<file path="config.mk">
export PLATFORM = asap7
export DESIGN_NAME = ncr5380_hba_flat
export DESIGN_NICKNAME = d
export VERILOG_FILES = /design/src/rtl/ncr5380_hba_if.sv /design/src/rtl/ncr5380_hba.sv /design/src/flat_wrapper.sv
export SDC_FILE = /design/constraint.sdc
export NUM_CORES = 1
export LEC_CHECK = 0
export ABC_CLOCK_PERIOD_IN_PS = 490
export BUFFER_PORTS_ARGS = -buffer_cell BUFx2_ASAP7_75t_R
export CORE_ASPECT_RATIO = 0.5
export CORE_MARGIN = 1.5
export CORE_UTILIZATION = 55
export CORNER = TC
export CTS_CLUSTER_SIZE = 30
export DETAILED_ROUTE_END_ITERATION = 10
export GPL_TIMING_DRIVEN = 0
export HOLD_SLACK_MARGIN = 2.0
export PLACE_DENSITY = 0.79
export SETUP_SLACK_MARGIN = 15.0
export SYNTH_ARGS = -nofsm -noshare
export SYNTH_HDL_FRONTEND = slang
export SYNTH_SLANG_ARGS = --single-unit
</file>
<file path="constraint.sdc">
# times in ps, capacitances in fF
create_clock -name clk -period 490 [get_ports clk]
set_clock_uncertainty 5 [all_clocks]
set_input_delay 147 -clock clk [delete_from_list [all_inputs] [get_ports clk]]
set_output_delay 147 -clock clk [all_outputs]
set_load 2 [all_outputs]
</file>
<file path="src/rtl/ncr5380_hba_if.sv">
// ncr5380_hba_if: host-side bus of the NCR 5380 adapter.
// Register strobes, DMA handshake, read data and interrupt.
interface ncr5380_hba_if;
  logic       bus_cs;
  logic       ior;
  logic       iow;
  logic       dack;
  logic       eop;
  logic [2:0] bus_rs;
  logic [7:0] wdata;
  logic [7:0] rdata;
  logic       dreq;
  logic       irq;

  modport master (
    output bus_cs, ior, iow, dack, eop,
    output bus_rs, wdata,
    input  rdata, dreq, irq
  );

  modport slave (
    input  bus_cs, ior, iow, dack, eop,
    input  bus_rs, wdata,
    output rdata, dreq, irq
  );
endinterface

</file>
<file path="src/rtl/ncr5380_hba.sv">
// ncr5380_hba: NCR 5380-compatible SCSI host adapter front end.
// Define NCR5380_IRQ_EN to build the interrupt logic.
module ncr5380_hba #(
  parameter int DEVS         = 2,
  parameter int HOST_ID      = 7,
  parameter int BUS_FREE_CYC = 8
) (
  input  logic              clk,
  input  logic              reset,
  ncr5380_hba_if.slave      hb,
  output logic              scsi_sel,
  output logic              scsi_atn,
  output logic              scsi_ack,
  output logic              scsi_rst,
  output logic [7:0]        scsi_dout,
  input  logic [DEVS-1:0]   tgt_bsy,
  input  logic [DEVS-1:0]   tgt_req,
  input  logic [DEVS-1:0]   tgt_cd,
  input  logic [DEVS-1:0]   tgt_io,
  input  logic [DEVS-1:0]   tgt_msg,
  input  logic [8*DEVS-1:0] tgt_dout
);
  localparam int CW = $clog2(BUS_FREE_CYC + 1);

  typedef enum logic [1:0] {
    IDLE,
    WAIT,
    ARB
  } arb_t;

  logic          dma_any;
  logic [3:0]    raw, s1, s2, rise;
  logic          e1;
  logic [2:0]    rs1, rs_q;
  logic [7:0]    wd1, wd_q;
  logic          reg_wr, dma_wr, reg_rd;
  logic          dma_ack;
  logic          fall, dma_end;
  logic          eop_seen, eodma_set, rd7;
  logic [7:0]    dout, icr, mr, ser;
  logic [3:0]    tcr;
  logic          dma_en, dma_dir, eodma;
  arb_t          st, st_n;
  logic [CW-1:0] cnt, cnt_n;
  logic          mr0_q, la, aip, free;
  logic          t_req, t_cd, t_io, t_msg;
  logic [7:0]    t_dat;
  logic          pmatch, bsy, mism;
  logic          irq_bit;
  logic [7:0]    cur, icr_rd, csr, bsr, rd;
  logic          unused;

  // bit 0 reg write, 1 dma write, 2 reg read, 3 any dma
  assign dma_any = hb.bus_cs & hb.dack
                 & (hb.ior | hb.iow);
  assign raw = {
    dma_any,
    hb.bus_cs & ~hb.dack & hb.ior,
    hb.bus_cs & hb.dack & hb.iow,
    hb.bus_cs & ~hb.dack & hb.iow
  };
  assign rise      = s1 & ~s2;
  assign fall      = s2[3] & ~s1[3];
  assign dma_end   = fall & dma_en;
  assign eodma_set = dma_end & eop_seen;
  assign rd7       = reg_rd & (rs_q == 3'd7);

  // Sample host strobes and latch address/data on a new access.
  always_ff @(posedge clk or posedge reset) begin
    if (reset) begin
      s1     <= '0;
      s2     <= '0;
      e1     <= 1'b0;
      rs1    <= '0;
      wd1    <= '0;
      rs_q   <= '0;
      wd_q   <= '0;
      reg_wr <= 1'b0;
      dma_wr <= 1'b0;
      reg_rd <= 1'b0;
    end else begin
      s1     <= raw;
      s2     <= s1;
      e1     <= hb.eop & dma_any;
      rs1    <= hb.bus_rs;
      wd1    <= hb.wdata;
      if (|rise[2:0]) begin
        rs_q <= rs1;
        wd_q <= wd1;
      end
      reg_wr <= rise[0];
      dma_wr <= rise[1];
      reg_rd <= rise[2];
    end
  end

  // Host-writable registers and DMA-out data path.
  always_ff @(posedge clk or posedge reset) begin
    if (reset) begin
      dout <= '0;
      icr  <= '0;
      mr   <= '0;
      tcr  <= '0;
      ser  <= '0;
    end else begin
      if (reg_wr) begin
        case (rs_q)
          3'd0:    dout <= wd_q;
          3'd1:    icr  <= wd_q;
          3'd2:    mr   <= wd_q;
          3'd3:    tcr  <= wd_q[3:0];
          3'd4:    ser  <= wd_q;
          default: ;
        endcase
      end
      if (dma_wr && !dma_dir)
        dout <= wd_q;
    end
  end

  // DMA enable/direction, EOP tracking and ACK pulse.
  always_ff @(posedge clk or posedge reset) begin
    if (reset) begin
      dma_en   <= 1'b0;
      dma_dir  <= 1'b0;
      eodma    <= 1'b0;
      eop_seen <= 1'b0;
      dma_ack  <= 1'b0;
    end else begin
      dma_ack <= dma_end;
      if (fall)
        eop_seen <= 1'b0;
      else if (e1)
        eop_seen <= 1'b1;
      if (!mr[1]) begin
        dma_en <= 1'b0;
        eodma  <= 1'b0;
      end else begin
        if (eodma_set) begin
          eodma  <= 1'b1;
          dma_en <= 1'b0;
        end else if (rd7) begin
          eodma  <= 1'b0;
        end
        if (reg_wr && rs_q == 3'd5) begin
          dma_en  <= 1'b1;
          dma_dir <= 1'b0;
        end else if (reg_wr && rs_q == 3'd7) begin
          dma_en  <= 1'b1;
          dma_dir <= 1'b1;
        end
      end
    end
  end

  // Highest-index busy target owns the phase and data lines.
  always_comb begin
    t_req = 1'b0;
    t_cd  = 1'b0;
    t_io  = 1'b0;
    t_msg = 1'b0;
    t_dat = 8'h55;
    for (int i = 0; i < DEVS; i++) begin
      if (tgt_bsy[i]) begin
        t_req = tgt_req[i];
        t_cd  = tgt_cd[i];
        t_io  = tgt_io[i];
        t_msg = tgt_msg[i];
        t_dat = tgt_dout[8*i +: 8];
      end
    end
  end

  assign free = ~(|tgt_bsy) & ~icr[2];
  assign aip  = (st == ARB);

  // Arbitration state, bus-free counter and lost-arbitration flag.
  always_ff @(posedge clk or posedge reset) begin
    if (reset) begin
      st    <= IDLE;
      cnt   <= '0;
      mr0_q <= 1'b0;
      la    <= 1'b0;
    end else begin
      st    <= st_n;
      cnt   <= cnt_n;
      mr0_q <= mr[0];
      if (st == IDLE)
        la <= 1'b0;
      else if (st == ARB && scsi_sel && !icr[3])
        la <= 1'b1;
    end
  end

  // Arbitration next state: wait for a quiet bus, then hold AIP.
  always_comb begin
    st_n  = st;
    cnt_n = cnt;
    unique case (st)
      IDLE: begin
        cnt_n = '0;
        if (mr[0] && !mr0_q)
          st_n = WAIT;
      end
      WAIT: begin
        if (!mr[0])
          st_n = IDLE;
        else if (!free)
          cnt_n = '0;
        else if (cnt == CW'(BUS_FREE_CYC - 1))
          st_n = ARB;
        else
          cnt_n = cnt + CW'(1);
      end
      ARB: begin
        if (!mr[0])
          st_n = IDLE;
      end
      default: st_n = IDLE;
    endcase
  end

  assign pmatch  = (tcr[2:0] == {t_msg, t_cd, t_io});
  assign mism    = dma_en & t_req & ~pmatch;
  assign bsy     = icr[3] | aip | (|tgt_bsy);
  assign hb.dreq = dma_en & t_req & pmatch;

`ifdef NCR5380_IRQ_EN
  logic irq_q, rst_q;

  // Interrupt: any source sets, register 7 read clears, set wins.
  always_ff @(posedge clk or posedge reset) begin
    if (reset) begin
      irq_q <= 1'b0;
      rst_q <= 1'b0;
    end else begin
      rst_q <= icr[7];
      if (eodma_set || mism || (icr[7] && !rst_q))
        irq_q <= 1'b1;
      else if (rd7)
        irq_q <= 1'b0;
    end
  end

  assign irq_bit = irq_q;
`else
  assign irq_bit = 1'b0;
`endif

  assign hb.irq    = irq_bit;
  assign scsi_sel  = icr[2];
  assign scsi_atn  = icr[1];
  assign scsi_rst  = icr[7];
  assign scsi_ack  = icr[4] | dma_ack;
  assign scsi_dout = aip ? 8'(1 << HOST_ID) : dout;

  assign cur    = (icr[0] | aip) ? dout : t_dat;
  assign icr_rd = {icr[7], aip, la, icr[4:0]};
  assign csr    = {icr[7], bsy, t_req, t_msg,
                   t_cd, t_io, icr[2], 1'b0};
  assign bsr    = {eodma, hb.dreq, 1'b0, irq_bit,
                   pmatch, 1'b0, icr[1], scsi_ack};

  // Combinational host read mux.
  always_comb begin
    rd = 8'hFF;
    if (hb.dack) begin
      rd = cur;
    end else begin
      case (hb.bus_rs)
        3'd0:    rd = cur;
        3'd1:    rd = icr_rd;
        3'd2:    rd = mr;
        3'd3:    rd = {4'h0, tcr};
        3'd4:    rd = csr;
        3'd5:    rd = bsr;
        3'd6:    rd = cur;
        default: rd = 8'hFF;
      endcase
    end
  end

  assign hb.rdata = rd;
  assign unused   = ^{ser, icr[6:5]};
endmodule

</file>
<file path="src/flat_wrapper.sv">
// flat-port wrapper written by rule: the top's interface ports become plain ports
module ncr5380_hba_flat 
#(
  parameter int DEVS         = 2,
  parameter int HOST_ID      = 7,
  parameter int BUS_FREE_CYC = 8
)
  (clk, reset, scsi_sel, scsi_atn, scsi_ack, scsi_rst, scsi_dout, tgt_bsy, tgt_req, tgt_cd, tgt_io, tgt_msg, tgt_dout, hb_bus_cs, hb_ior, hb_iow, hb_dack, hb_eop, hb_bus_rs, hb_wdata, hb_rdata, hb_dreq, hb_irq);
  ncr5380_hba_if hb_i ();
  input  logic clk;
  input  logic reset;
  output logic scsi_sel;
  output logic scsi_atn;
  output logic scsi_ack;
  output logic scsi_rst;
  output logic [7:0] scsi_dout;
  input  logic [DEVS-1:0] tgt_bsy;
  input  logic [DEVS-1:0] tgt_req;
  input  logic [DEVS-1:0] tgt_cd;
  input  logic [DEVS-1:0] tgt_io;
  input  logic [DEVS-1:0] tgt_msg;
  input  logic [8*DEVS-1:0] tgt_dout;
  input wire logic [$bits(hb_i.bus_cs)-1:0] hb_bus_cs;
  input wire logic [$bits(hb_i.ior)-1:0] hb_ior;
  input wire logic [$bits(hb_i.iow)-1:0] hb_iow;
  input wire logic [$bits(hb_i.dack)-1:0] hb_dack;
  input wire logic [$bits(hb_i.eop)-1:0] hb_eop;
  input wire logic [$bits(hb_i.bus_rs)-1:0] hb_bus_rs;
  input wire logic [$bits(hb_i.wdata)-1:0] hb_wdata;
  output wire logic [$bits(hb_i.rdata)-1:0] hb_rdata;
  output wire logic [$bits(hb_i.dreq)-1:0] hb_dreq;
  output wire logic [$bits(hb_i.irq)-1:0] hb_irq;
  assign hb_i.bus_cs = hb_bus_cs;
  assign hb_i.ior = hb_ior;
  assign hb_i.iow = hb_iow;
  assign hb_i.dack = hb_dack;
  assign hb_i.eop = hb_eop;
  assign hb_i.bus_rs = hb_bus_rs;
  assign hb_i.wdata = hb_wdata;
  assign hb_rdata = hb_i.rdata;
  assign hb_dreq = hb_i.dreq;
  assign hb_irq = hb_i.irq;
  ncr5380_hba #(.DEVS(DEVS), .HOST_ID(HOST_ID), .BUS_FREE_CYC(BUS_FREE_CYC)) u_core (.clk(clk), .reset(reset), .hb(hb_i), .scsi_sel(scsi_sel), .scsi_atn(scsi_atn), .scsi_ack(scsi_ack), .scsi_rst(scsi_rst), .scsi_dout(scsi_dout), .tgt_bsy(tgt_bsy), .tgt_req(tgt_req), .tgt_cd(tgt_cd), .tgt_io(tgt_io), .tgt_msg(tgt_msg), .tgt_dout(tgt_dout));
endmodule
</file>
==> results of run 1 <==
==> kinds of logic after synthesis <==
| group | after synthesis |
|---|---|
| AND/OR/NAND/NOR | 139 |
| buffers and inverters | 61 |
| other | 2 |
| flip-flops | 73 |
| XOR/XNOR | 4 |
| AO/OA/AOI/OAI | 99 |
==> stage by stage <==
step	power, W	std cells	cell area, um2	TNS [ps]	hold WS (ps)
finish	0.000614	597	71.4	0	43.2
global route	0.000633	597	71.4	0	45.8
CTS	0.000607	593	70.6	0	43.5
detailed placement	0.000475	565	65.9	-85.7	44.5
global placement	0.000471	563	65.3	-85.5	43.8
floorplan	0.000417	450	59.3	0	43.1
==> critical path, delay by kind of cell <==
kind	cells	cell delay [ps]
buf+inv	4	72
compound gates	3	79
simple gates	1	28
==> worst max path at each step <==
stage | endpoint | depth (start not counted)
CTS | hb_rdata[3] | 8
floorplan | hb_rdata[3] | 6
finish | hb_rdata[2] | 8
global placement | hb_rdata[3] | 8
detailed placement | hb_rdata[3] | 8
global route | hb_rdata[2] | 8
==> what timing repair did <==
action,in CTS,in global routing
pin swaps,13,8
resized for setup,36,9
hold endpoints to repair,0,0
setup buffers,11,4
gates cloned,1,0
endpoints found under the setup margin,8,8
==> sequential cells by signal (all words and copies together) (netlist names), 2 cells and up <==
signal / flops
u_core.mr: 8
u_core.s2: 4
u_core.cnt: 4
u_core.icr: 6
u_core.wd_q: 8
u_core.wd1: 8
u_core.s1: 4
u_core.rs1: 3
u_core.dout: 8
u_core.st: 2
u_core.tcr: 4
u_core.rs_q: 3
==> per-layer routing <==
layer  part of all wire [%]  GRT usage [%]
M7                        0              0
M6                        0              0
M5                      3.8           2.81
M4                       14           3.02
M3                       46           16.8
M2                       37           21.3
==> power groups by stage <==
stage               Clock, W  Combinational, W  Sequential (W)
floorplan                  0          0.000167        0.000250
global placement           0          0.000212        0.000258
detailed placement         0          0.000217        0.000259
CTS                 0.000127          0.000226        0.000254
global route        0.000133          0.000244        0.000257
finish              0.000126          0.000233        0.000255
==> layout by cell type (no fill, tap or decap), types with 4 or more instances in the layout <==
cell type | Yosys | layout
BUFx2 | 11 | 62
AOI21x1 | 20 | 20
OR4x1 | 5 | 5
BUFx4 | 0 | 9
NOR2x1 | 17 | 17
AO221x1 | 8 | 8
OR3x1 | 15 | 14
AND2x2 | 30 | 27
AND4x1 | 4 | 4
BUFx6f | 4 | 8
OA211x2 | 8 | 8
TIEHIx1 | 1 | 73
BUFx3 | 3 | 19
INVx1 | 40 | 36
OA21x2 | 34 | 34
AND3x1 | 14 | 14
NAND2x1 | 44 | 42
AO21x1 | 11 | 11
DFFASRHQNx1 | 73 | 73
BUFx12f | 0 | 5
INVx2 | 2 | 4
==> final cells by class <==
type | count | area [um2]
repair buffers | 79 | 7.09
flip-flops and latches | 73 | 27.7
tie cells | 74 | 3.24
multi-input cells | 242 | 25.1
clock buffers | 11 | 1.30
well taps | 52 | 1.52
clock inverters | 5 | 0.962
fillers | 549 | 28.7
inverters | 42 | 1.97
plain buffers | 19 | 2.51
==> out/results.txt, run 1 <==
WHS Endpoint = u_core.s2[1]
Simple-gate portion of the synthesized area = 22.4%
Ys async rst share = 100%
Critical-path top delay cell = OA211x2
Sequential share of power = 41.5%
IO buf count = 61
Avg Vias per Cell = 6.92
DPL Wire Length = 953 um
GRT Util Overall = 8.98%
Critical path arrival = 328 ps
Yosys warns = 1
Switch Pwr = 0.000226 W
IO Pins = 66
Leakage Power = 50.3 nW
ANT cells = 0
CP max FO = 6
Reg-to-reg slack, setup = 217 ps
Root Buffer = BUFx4
Worst-margin pin slew = 75.2 ps
Setup WS pre-CTS = -25.9 ps
Hold Crit Class = register to register
Most frequent cell after synthesis = DFFASRHQNx1
Sequential fraction of the synthesis area = 49.3%
Max_cap viols = 0
Largest net degree at the start of global routing = 31
Wire length on M4 = 170 um
WL/cell = 2.08 um
FF-to-FF End = u_core.cnt[1]
GRT overflow = 0
Inserted Clock Buffers = 9
Tmin final = 480 ps
Share of layout cells above drive strength 1 = 38.5%
Post-route DRC = 0
Synth top cells by count = 73 x DFFASRHQNx1, 44 x NAND2x1, 40 x INVx1, 34 x OA21x2, 30 x AND2x2
Max rail drop VDD = 0.00250 V
Switching share of power = 36.8%
Final worst slack = 9.51 ps
Yosys reg bits = 73
Die area = 175 um2
Synth Area per Inst = 0.149 um2
Synthesized-area fraction occupied by adder cells = 0%
Worst Hold Depth = 1
Crit end category = output port
Startpoint Class = primary input
Final Max Tran Viols = 0
DR WL M3 = 569 um
H-tree level count = 3
Number of core rows = 26
Status = completed
Worst R2R Start = u_core.cnt[0]
RSZ-0062 raised after global routing = true
Finished Core Util = 71.3%
DRT antenna net count = 0
Placer Congestion = 0.570
Pint = 0.000388 W
Synth Instances = 378
Clock Path Buffers = 2
Main flop type after synthesis = DFFASRHQNx1
First-pass GRT wire length = 1.96 mm
Crit Path Class = primary input to output port
Clock latency on the worst-skew pair = 65 ps
P&R area growth vs syn = 27.1%
Area share of the largest cell type after synthesis = 49.3%
Nets = 584
Die Wd = 17.3 um
Reg2reg path depth = 5
Largest area contributor in the netlist = DFFASRHQNx1
XOR/XNOR share of the synthesized area = 1.14%
Combinational cell fraction of total power = 38.0%
Hold_buf cts = 0
Synthesized area = 56.2 um2
Die height = 10.1 um
Final Setup Violations = 0
Complex-gate fraction of the synthesized area = 20.5%
Core Box Area = 100 um2
Power Dens Cells = 8600 nW/um2
Hold Fails Final Rpt = 0
Vias in the first global route = 3924
Post-Route WL = 1.24 mm
Crit-path max cell delay = 39 ps
Largest family of logic cells by synthesized area = simple AND/OR/NAND/NOR gates
Final Cycle Share = 98.1%
Critical Path Most Common Cell = BUFx12f
Starting DRT DRC Count = 90
Crit. Startpoint = hb_bus_rs[1]
Top cells by area, synth = DFFASRHQNx1 49%, NAND2x1 6.9%, OA21x2 6.2%
Min-delay src = u_core.s1[1]
Clock sinks = 73
Initial core utilization = 56.1%
Max-slew headroom = 76.5%
Clock network fraction of total power = 20.5%
Fmax = 2080 MHz
Router iterations before antenna repair = 4
Via count = 4133
Yosys cell types = 40
TritonCTS clock tree = done
Clock transition at the registers of the reported paths = 26 ps
Worst EP required = 338 ps
Wire length on M2 = 453 um
Crit path cell chain = BUFx12f > BUFx12f > BUFx6f > OR3x1 > AO21x1 > OA211x2 > OAI22x1 > BUFx3
Power figures use the tool's default switching activity.
==> run 2, diff against run 1 <==
Settings changed: ABC_CLOCK_PERIOD_IN_PS 490 to 570.
Clock period 490 ps to 570 ps, I/O delays scaled along.
==> run 2 against run 1 <==
Register-to-register slack gained 80 ps. Power decreased by 16%. Via count shrank 0.82%. Combinational power fell by 19%. Flip-flop and latch count did not move. First-iteration DRC count increased by 22%. Utilization shrank 2.3 points. Non-clock buffer count fell by 10. Final area decreased by 3.2%. Critical path type unchanged. Largest cell class unchanged.
==> out/results.txt, run 2 (synthesis gave the netlist of run 1 again) <==
Status = completed
Inserted Clock Buffers = 9 (unchanged)
IO buf count = 61 (unchanged)
Reg-to-reg slack, setup = 297 ps (+80 ps)
Critical-path top delay cell = OA211x2
Clock latency on the worst-skew pair = 65 ps (about the same)
Leakage Power = 46.7 nW (-7.2%)
Number of core rows = 26 (unchanged)
ANT cells = 0 (unchanged)
Starting DRT DRC Count = 110 (+22%)
Post-Route WL = 1.22 mm (-1.7%)
Sequential share of power = 42.4% (+0.9 points)
Die area = 175 um2 (unchanged)
Critical Path Most Common Cell = BUFx3
DR WL M3 = 553 um (-2.8%)
Tmin final = 548 ps
Clock sinks = 73 (unchanged)
Post-route cell area = 69.1 um2 (-3.2%)
Max rail drop VDD = 0.00213 V (-14%)
Crit path depth = 8 (unchanged)
Worst path bufs/invs = 3 (-1)
Max-slew headroom = 76.5% (about the same)
Hold_buf cts = 0 (unchanged)
Final Max Tran Viols = 0 (unchanged)
Die Wd = 17.3 um (unchanged)
CP max FO = 6 (unchanged)
Crit end category = output port
Crit Path Class = primary input to output port
Worst-margin pin slew = 75.1 ps (-0.0890 ps)
Vias in the first global route = 3863 (-1.6%)
FF-to-FF End = u_core.cnt[1]
Critical path arrival = 372 ps (+43 ps)
Hold Fails Final Rpt = 0 (unchanged)
Pint = 0.000324 W (-16%)
Clock Path Buffers = 2 (unchanged)
Initial core utilization = 56.1% (unchanged)
Most frequent cells in the layout = 73 x DFFASRHQNx1, 73 x TIEHIx1, 67 x BUFx2
IO Pins = 66 (unchanged)
Post-DP Area = 65.9 um2 (unchanged)
Crit path cell chain = BUFx3 > BUFx6f > NAND2x2 > AOI21x1 > OR2x2 > OA211x2 > AO221x1 > BUFx3
H-tree level count = 3 (unchanged)
Switch Pwr = 0.000191 W (-15%)
Reg2reg path depth = 5 (unchanged)
P&R area growth vs syn = 22.9%
Placer Congestion = 0.570 (unchanged)
Clock transition at the registers of the reported paths = 26 ps (about the same)
First-pass GRT wire length = 1.92 mm (-2.1%)
Core Box Area = 100 um2 (unchanged)
GRT overflow = 0 (unchanged)
Hold Crit Class = register to register
Wire length on M2 = 455 um (+0.44%)
Crit. Startpoint = hb_bus_rs[1]
Combinational cell fraction of total power = 36.6% (-1.4 points)
Avg Vias per Cell = 6.98 (+0.87%)
WL/cell = 2.08 um (about the same)
Via count = 4099 (-0.82%)
Post-route DRC = 0 (unchanged)
Worst Hold Depth = 1 (unchanged)
RSZ-0062 raised after global routing = false
Wire length on M4 = 159 um (-6.5%)
Startpoint Class = primary input
Power Dens Cells = 7470 nW/um2 (-13%)
Fmax = 1830 MHz
Crit path capture = hb_rdata[3]
Root Buffer = BUFx4
Filler Cells Inserted = 570 (+3.8%)
Share of layout cells above drive strength 1 = 36.8% (-1.7 points)
Crit-path max cell delay = 41 ps (+2 ps)
Nets = 574 (-1.7%)
Largest net degree at the start of global routing = 31 (unchanged)
GRT Util Overall = 8.79% (-0.19 points)
Worst R2R Start = u_core.cnt[0]
TritonCTS clock tree = done
Final Setup Violations = 0 (unchanged)
Tot Pwr = 0.000516 W (-16%)
Delay-heaviest family, CP = compound AO/OA/AOI/OAI gates
Clock network fraction of total power = 21.0% (+0.5 points)
Switching share of power = 37.1% (+0.30 points)
DRT antenna net count = 0 (unchanged)
DPL Wire Length = 953 um (unchanged)
Max_cap viols = 0 (unchanged)
Final Cycle Share = 96.1%
Fin Setup TNS = 0 ps (unchanged)
Worst EP required = 394 ps (+56 ps)
Router iterations before antenna repair = 4 (unchanged)
Die height = 10.1 um (unchanged)
-- run 2: cell count changes in the layout (fill, tap and decap cells not counted), sizes merged --
cell and change:
BUF -10
-- run 2: repair_timing --
item,in CTS,in global routing
setup endpoints to repair,4,4
pin swaps,0,3
setup buffers,0,6
gates resized for setup,2,10
-- run 2: how the worst min path moves through the flow --
stage	start	to	slack [ps]
after global routing	u_core.s1[0]	u_core.s2[0]	46
final	u_core.s1[1]	u_core.s2[1]	43
after detailed placement	u_core.s1[1]	u_core.s2[1]	44
after floorplan	u_core.s1[1]	u_core.s2[1]	43
after global placement	u_core.s1[2]	u_core.s2[2]	44
after CTS	u_core.s1[1]	u_core.s2[1]	43
-- run 2: layout make-up --
type / count / area, um2 / share of cell area (%)
Multi-Input combinational cell: 242 / 24.8 / 35.9
Tap cell: 52 / 1.52 / 2.20
Timing Repair Buffer: 69 / 5.72 / 8.28
Inverter: 42 / 1.91 / 2.77
Sequential cell: 73 / 27.7 / 40.1
Tie cell: 74 / 3.24 / 4.69
Clock inverter: 5 / 0.962 / 1.39
Clock buffer: 11 / 1.30 / 1.88
Buffer: 19 / 1.97 / 2.85
-- run 2: per-layer routing --
| layer | part of all wire, % | global-route usage, % | vias up |
|---|---|---|---|
| M7 | 0 | 0 | - |
| M1 | - | - | 1511 |
| M5 | 4.1 | 2.83 | 0 |
| M2 | 37 | 20.9 | 2248 |
| M3 | 45 | 16.3 | 292 |
| M4 | 13 | 3.02 | 48 |
| M6 | 0 | 0 | 0 |
-- run 2: worst reg2reg max path, stage delays in order (launching register included) --
cell	delay (ps)
DFFASRHQNx1	78
OR3x1	39
OR5x1	53
AND3x2	28
AOI21x1	21
AO221x2	35
-- run 2: power groups by stage --
stage | Clock, W | Sequential [W] | Combinational, W
after floorplan | 0 | 0.000215 | 0.000143
after detailed placement | 0 | 0.000222 | 0.000186
final | 0.000108 | 0.000219 | 0.000189
after global placement | 0 | 0.000222 | 0.000183
after global routing | 0.000114 | 0.000221 | 0.000197
after CTS | 0.000109 | 0.000218 | 0.000187
-- run 2: per-stage QoR --
stage / utilization, % / hold slack [ps] / setup WS (ps) / std cells
global route: 69.0 / 45.8 / 16.4 / 587
global placement: 65.2 / 43.8 / 6.23 / 563
detailed placement: 65.9 / 44.5 / 6.13 / 565
CTS: 68.2 / 43.5 / 10.7 / 581
floorplan: - / 43.1 / 61.6 / 450
finish: 69.0 / 43.2 / 22.5 / 587
==> run 3, diff against run 2 <==
Settings changed: ABC_CLOCK_PERIOD_IN_PS 570 to 480, CORE_UTILIZATION 55 to 52, PLACE_DENSITY 0.79 to 0.78.
Clock period 570 ps to 480 ps, I/O delays scaled along.
==> run 3 against run 2 <==
Power is 20% higher. Largest power group unchanged. Cell count rose by 1.0%. Non-clock buffer count increased by 7.
==> out/results.txt, run 3 (synthesis gave the netlist of run 1 again) <==
Final Hold Slack = 42.1 ps (-1.06 ps)
Critical path arrival = 328 ps (-44 ps)
Initial core utilization = 54.7% (-1.4 points)
Clock Path Buffers = 2 (unchanged)
Post-Route WL = 1.23 mm (+1.1%)
CP max FO = 5 (-1)
Clock sinks = 73 (unchanged)
Largest net degree at the start of global routing = 31 (unchanged)
Placer Congestion = 0.578 (+1.4%)
Combinational cell fraction of total power = 38.1% (+1.5 points)
Power Dens Cells = 8790 nW/um2 (+18%)
Hold Fails Final Rpt = 0 (unchanged)
H-tree level count = 3 (unchanged)
Fmax = 2100 MHz
Worst-margin pin slew = 71.3 ps (-3.72 ps)
Switch Pwr = 0.000221 W (+16%)
Multi-input logic area = 25.0 um2 (+0.77%)
Sequential share of power = 42.0% (-0.4 points)
Tmin final = 477 ps
First-pass GRT wire length = 1.90 mm (-1.0%)
Root Buffer = BUFx4
Switching share of power = 35.7% (-1.4 points)
Avg Vias per Cell = 7.04 (+0.85%)
Inserted Clock Buffers = 9 (unchanged)
Pint = 0.000398 W (+23%)
Post-route cell area = 70.4 um2 (+2.0%)
Status = completed
Post-DP Area = 65.9 um2 (unchanged)
Starting DRT DRC Count = 92 (-16%)
Register area = 27.7 um2 (unchanged)
Placed Cells = 565 (unchanged)
Die height = 10.3 um (+2.0%)
Filler Cells Inserted = 567 (-0.53%)
IO buf count = 61 (unchanged)
Post-Layout Cell Count = 593 (+1.0%)
Max-slew headroom = 77.7% (+1.2 points)
Clock network fraction of total power = 19.8% (-1.2 points)
Vias in the first global route = 3711 (-3.9%)
IO Pins = 66 (unchanged)
Die Wd = 17.7 um (+2.4%)
Max rail drop VDD = 0.00219 V (+2.6%)
P&R area growth vs syn = 25.4%
Via count = 4176 (+1.9%)
Number of core rows = 26 (unchanged)
Core Box Area = 103 um2 (+2.7%)
TritonCTS clock tree = done
Leakage Power = 49.6 nW (+6.3%)
Hold Crit Class = register to register
DRT antenna net count = 0 (unchanged)
Nets = 581 (+1.2%)
Worst EP required = 331 ps (-63 ps)
RSZ-0062 raised after global routing = true
Most frequent cells in the layout = 73 x DFFASRHQNx1, 73 x TIEHIx1, 63 x BUFx2
DPL Wire Length = 948 um (-0.50%)
Max_cap viols = 0 (unchanged)
Share of layout cells above drive strength 1 = 38.1% (+1.3 points)
Crit Path Class = primary input to output port
Startpoint Class = primary input
Final Cycle Share = 99.3%
Clock latency on the worst-skew pair = 64 ps (about the same)
ANT cells = 0 (unchanged)
Final Max Tran Viols = 0 (unchanged)
GRT overflow = 0 (unchanged)
WL/cell = 2.08 um (about the same)
Router iterations before antenna repair = 4 (unchanged)
Clock transition at the registers of the reported paths = 24 ps (-2 ps)
Hold_buf cts = 0 (unchanged)
Post-route DRC = 0 (unchanged)
Final Setup Violations = 0 (unchanged)
Crit end category = output port
GRT Util Overall = 8.20% (-0.59 points)
Die area = 183 um2 (+4.4%)
-- run 3: metal layers --
layer / vias to the layer above / global-route usage [%] / routed length, um
M1: 1524 / - / -
M2: 2289 / 19.5 / 463
M3: 312 / 14.9 / 560
M4: 51 / 2.93 / 156
M5: 0 / 2.95 / 52
M6: 0 / 0 / 0
M7: - / 0 / 0
-- run 3: layout make-up --
cell class,instances,area share (%)
clock buffers,12,2.09
repair buffers,76,9.67
clock inverters,3,0.393
well taps,52,2.15
multi-input cells,242,35.5
inverters,42,2.77
tie cells,74,4.60
flip-flops and latches,73,39.3
plain buffers,19,3.56
-- run 3: final timing paths --
kind	start	endpoint	cells past startpoint	slack, ps
setup / recovery	hb_bus_rs[1]	hb_rdata[3]	8	3
setup reg to reg	u_core.cnt[0]	u_core.cnt[1]	5	202
min in group asynchronous	reset	u_core.wd1[5]	2	84
hold / removal	u_core.wd1[4]	u_core.wd_q[4]	1	42
hold reg to reg	u_core.wd1[4]	u_core.wd_q[4]	1	42
max in group asynchronous	reset	u_core.mr[3]	4	281
-- run 3: repair_timing --
item | CTS | global route
setup endpoints to repair | 9 | 7
endpoints found under the hold margin | 0 | 0
setup buffers | 7 | 4
gates resized for setup | 38 | 2
pin swaps | 14 | 4
cloned | 2 | 0
-- run 3: power by group through the flow --
stage,clock network (W),registers [W],logic [W]
5_1_grt,0.000129,0.000262,0.000246
4_1_cts,0.000124,0.000259,0.000232
6_report,0.000123,0.000260,0.000236
2_1_floorplan,0,0.000255,0.000170
3_5_place_dp,0,0.000264,0.000221
3_3_place_gp,0,0.000263,0.000217
-- run 3: metrics by stage --
| step | TNS [ps] | total power [W] | setup slack [ps] | util [%] |
|---|---|---|---|---|
| floorplan | 0 | 0.000425 | 25.6 | - |
| detailed placement | -112 | 0.000485 | -30.2 | 64.2 |
| global route | -0.858 | 0.000638 | -0.858 | 68.5 |
| CTS | 0 | 0.000615 | 4.57 | 68.1 |
| global placement | -107 | 0.000481 | -29.2 | 63.5 |
| finish | 0 | 0.000619 | 3.15 | 68.5 |
-- run 3: worst max-delay path: stages --
cell	delay, ps
BUFx12f	14
BUFx12f	18
NAND2x2	14
AOI21x1	13
OR2x2	29
OA211x2	39
AO221x1	32
BUFx3	21
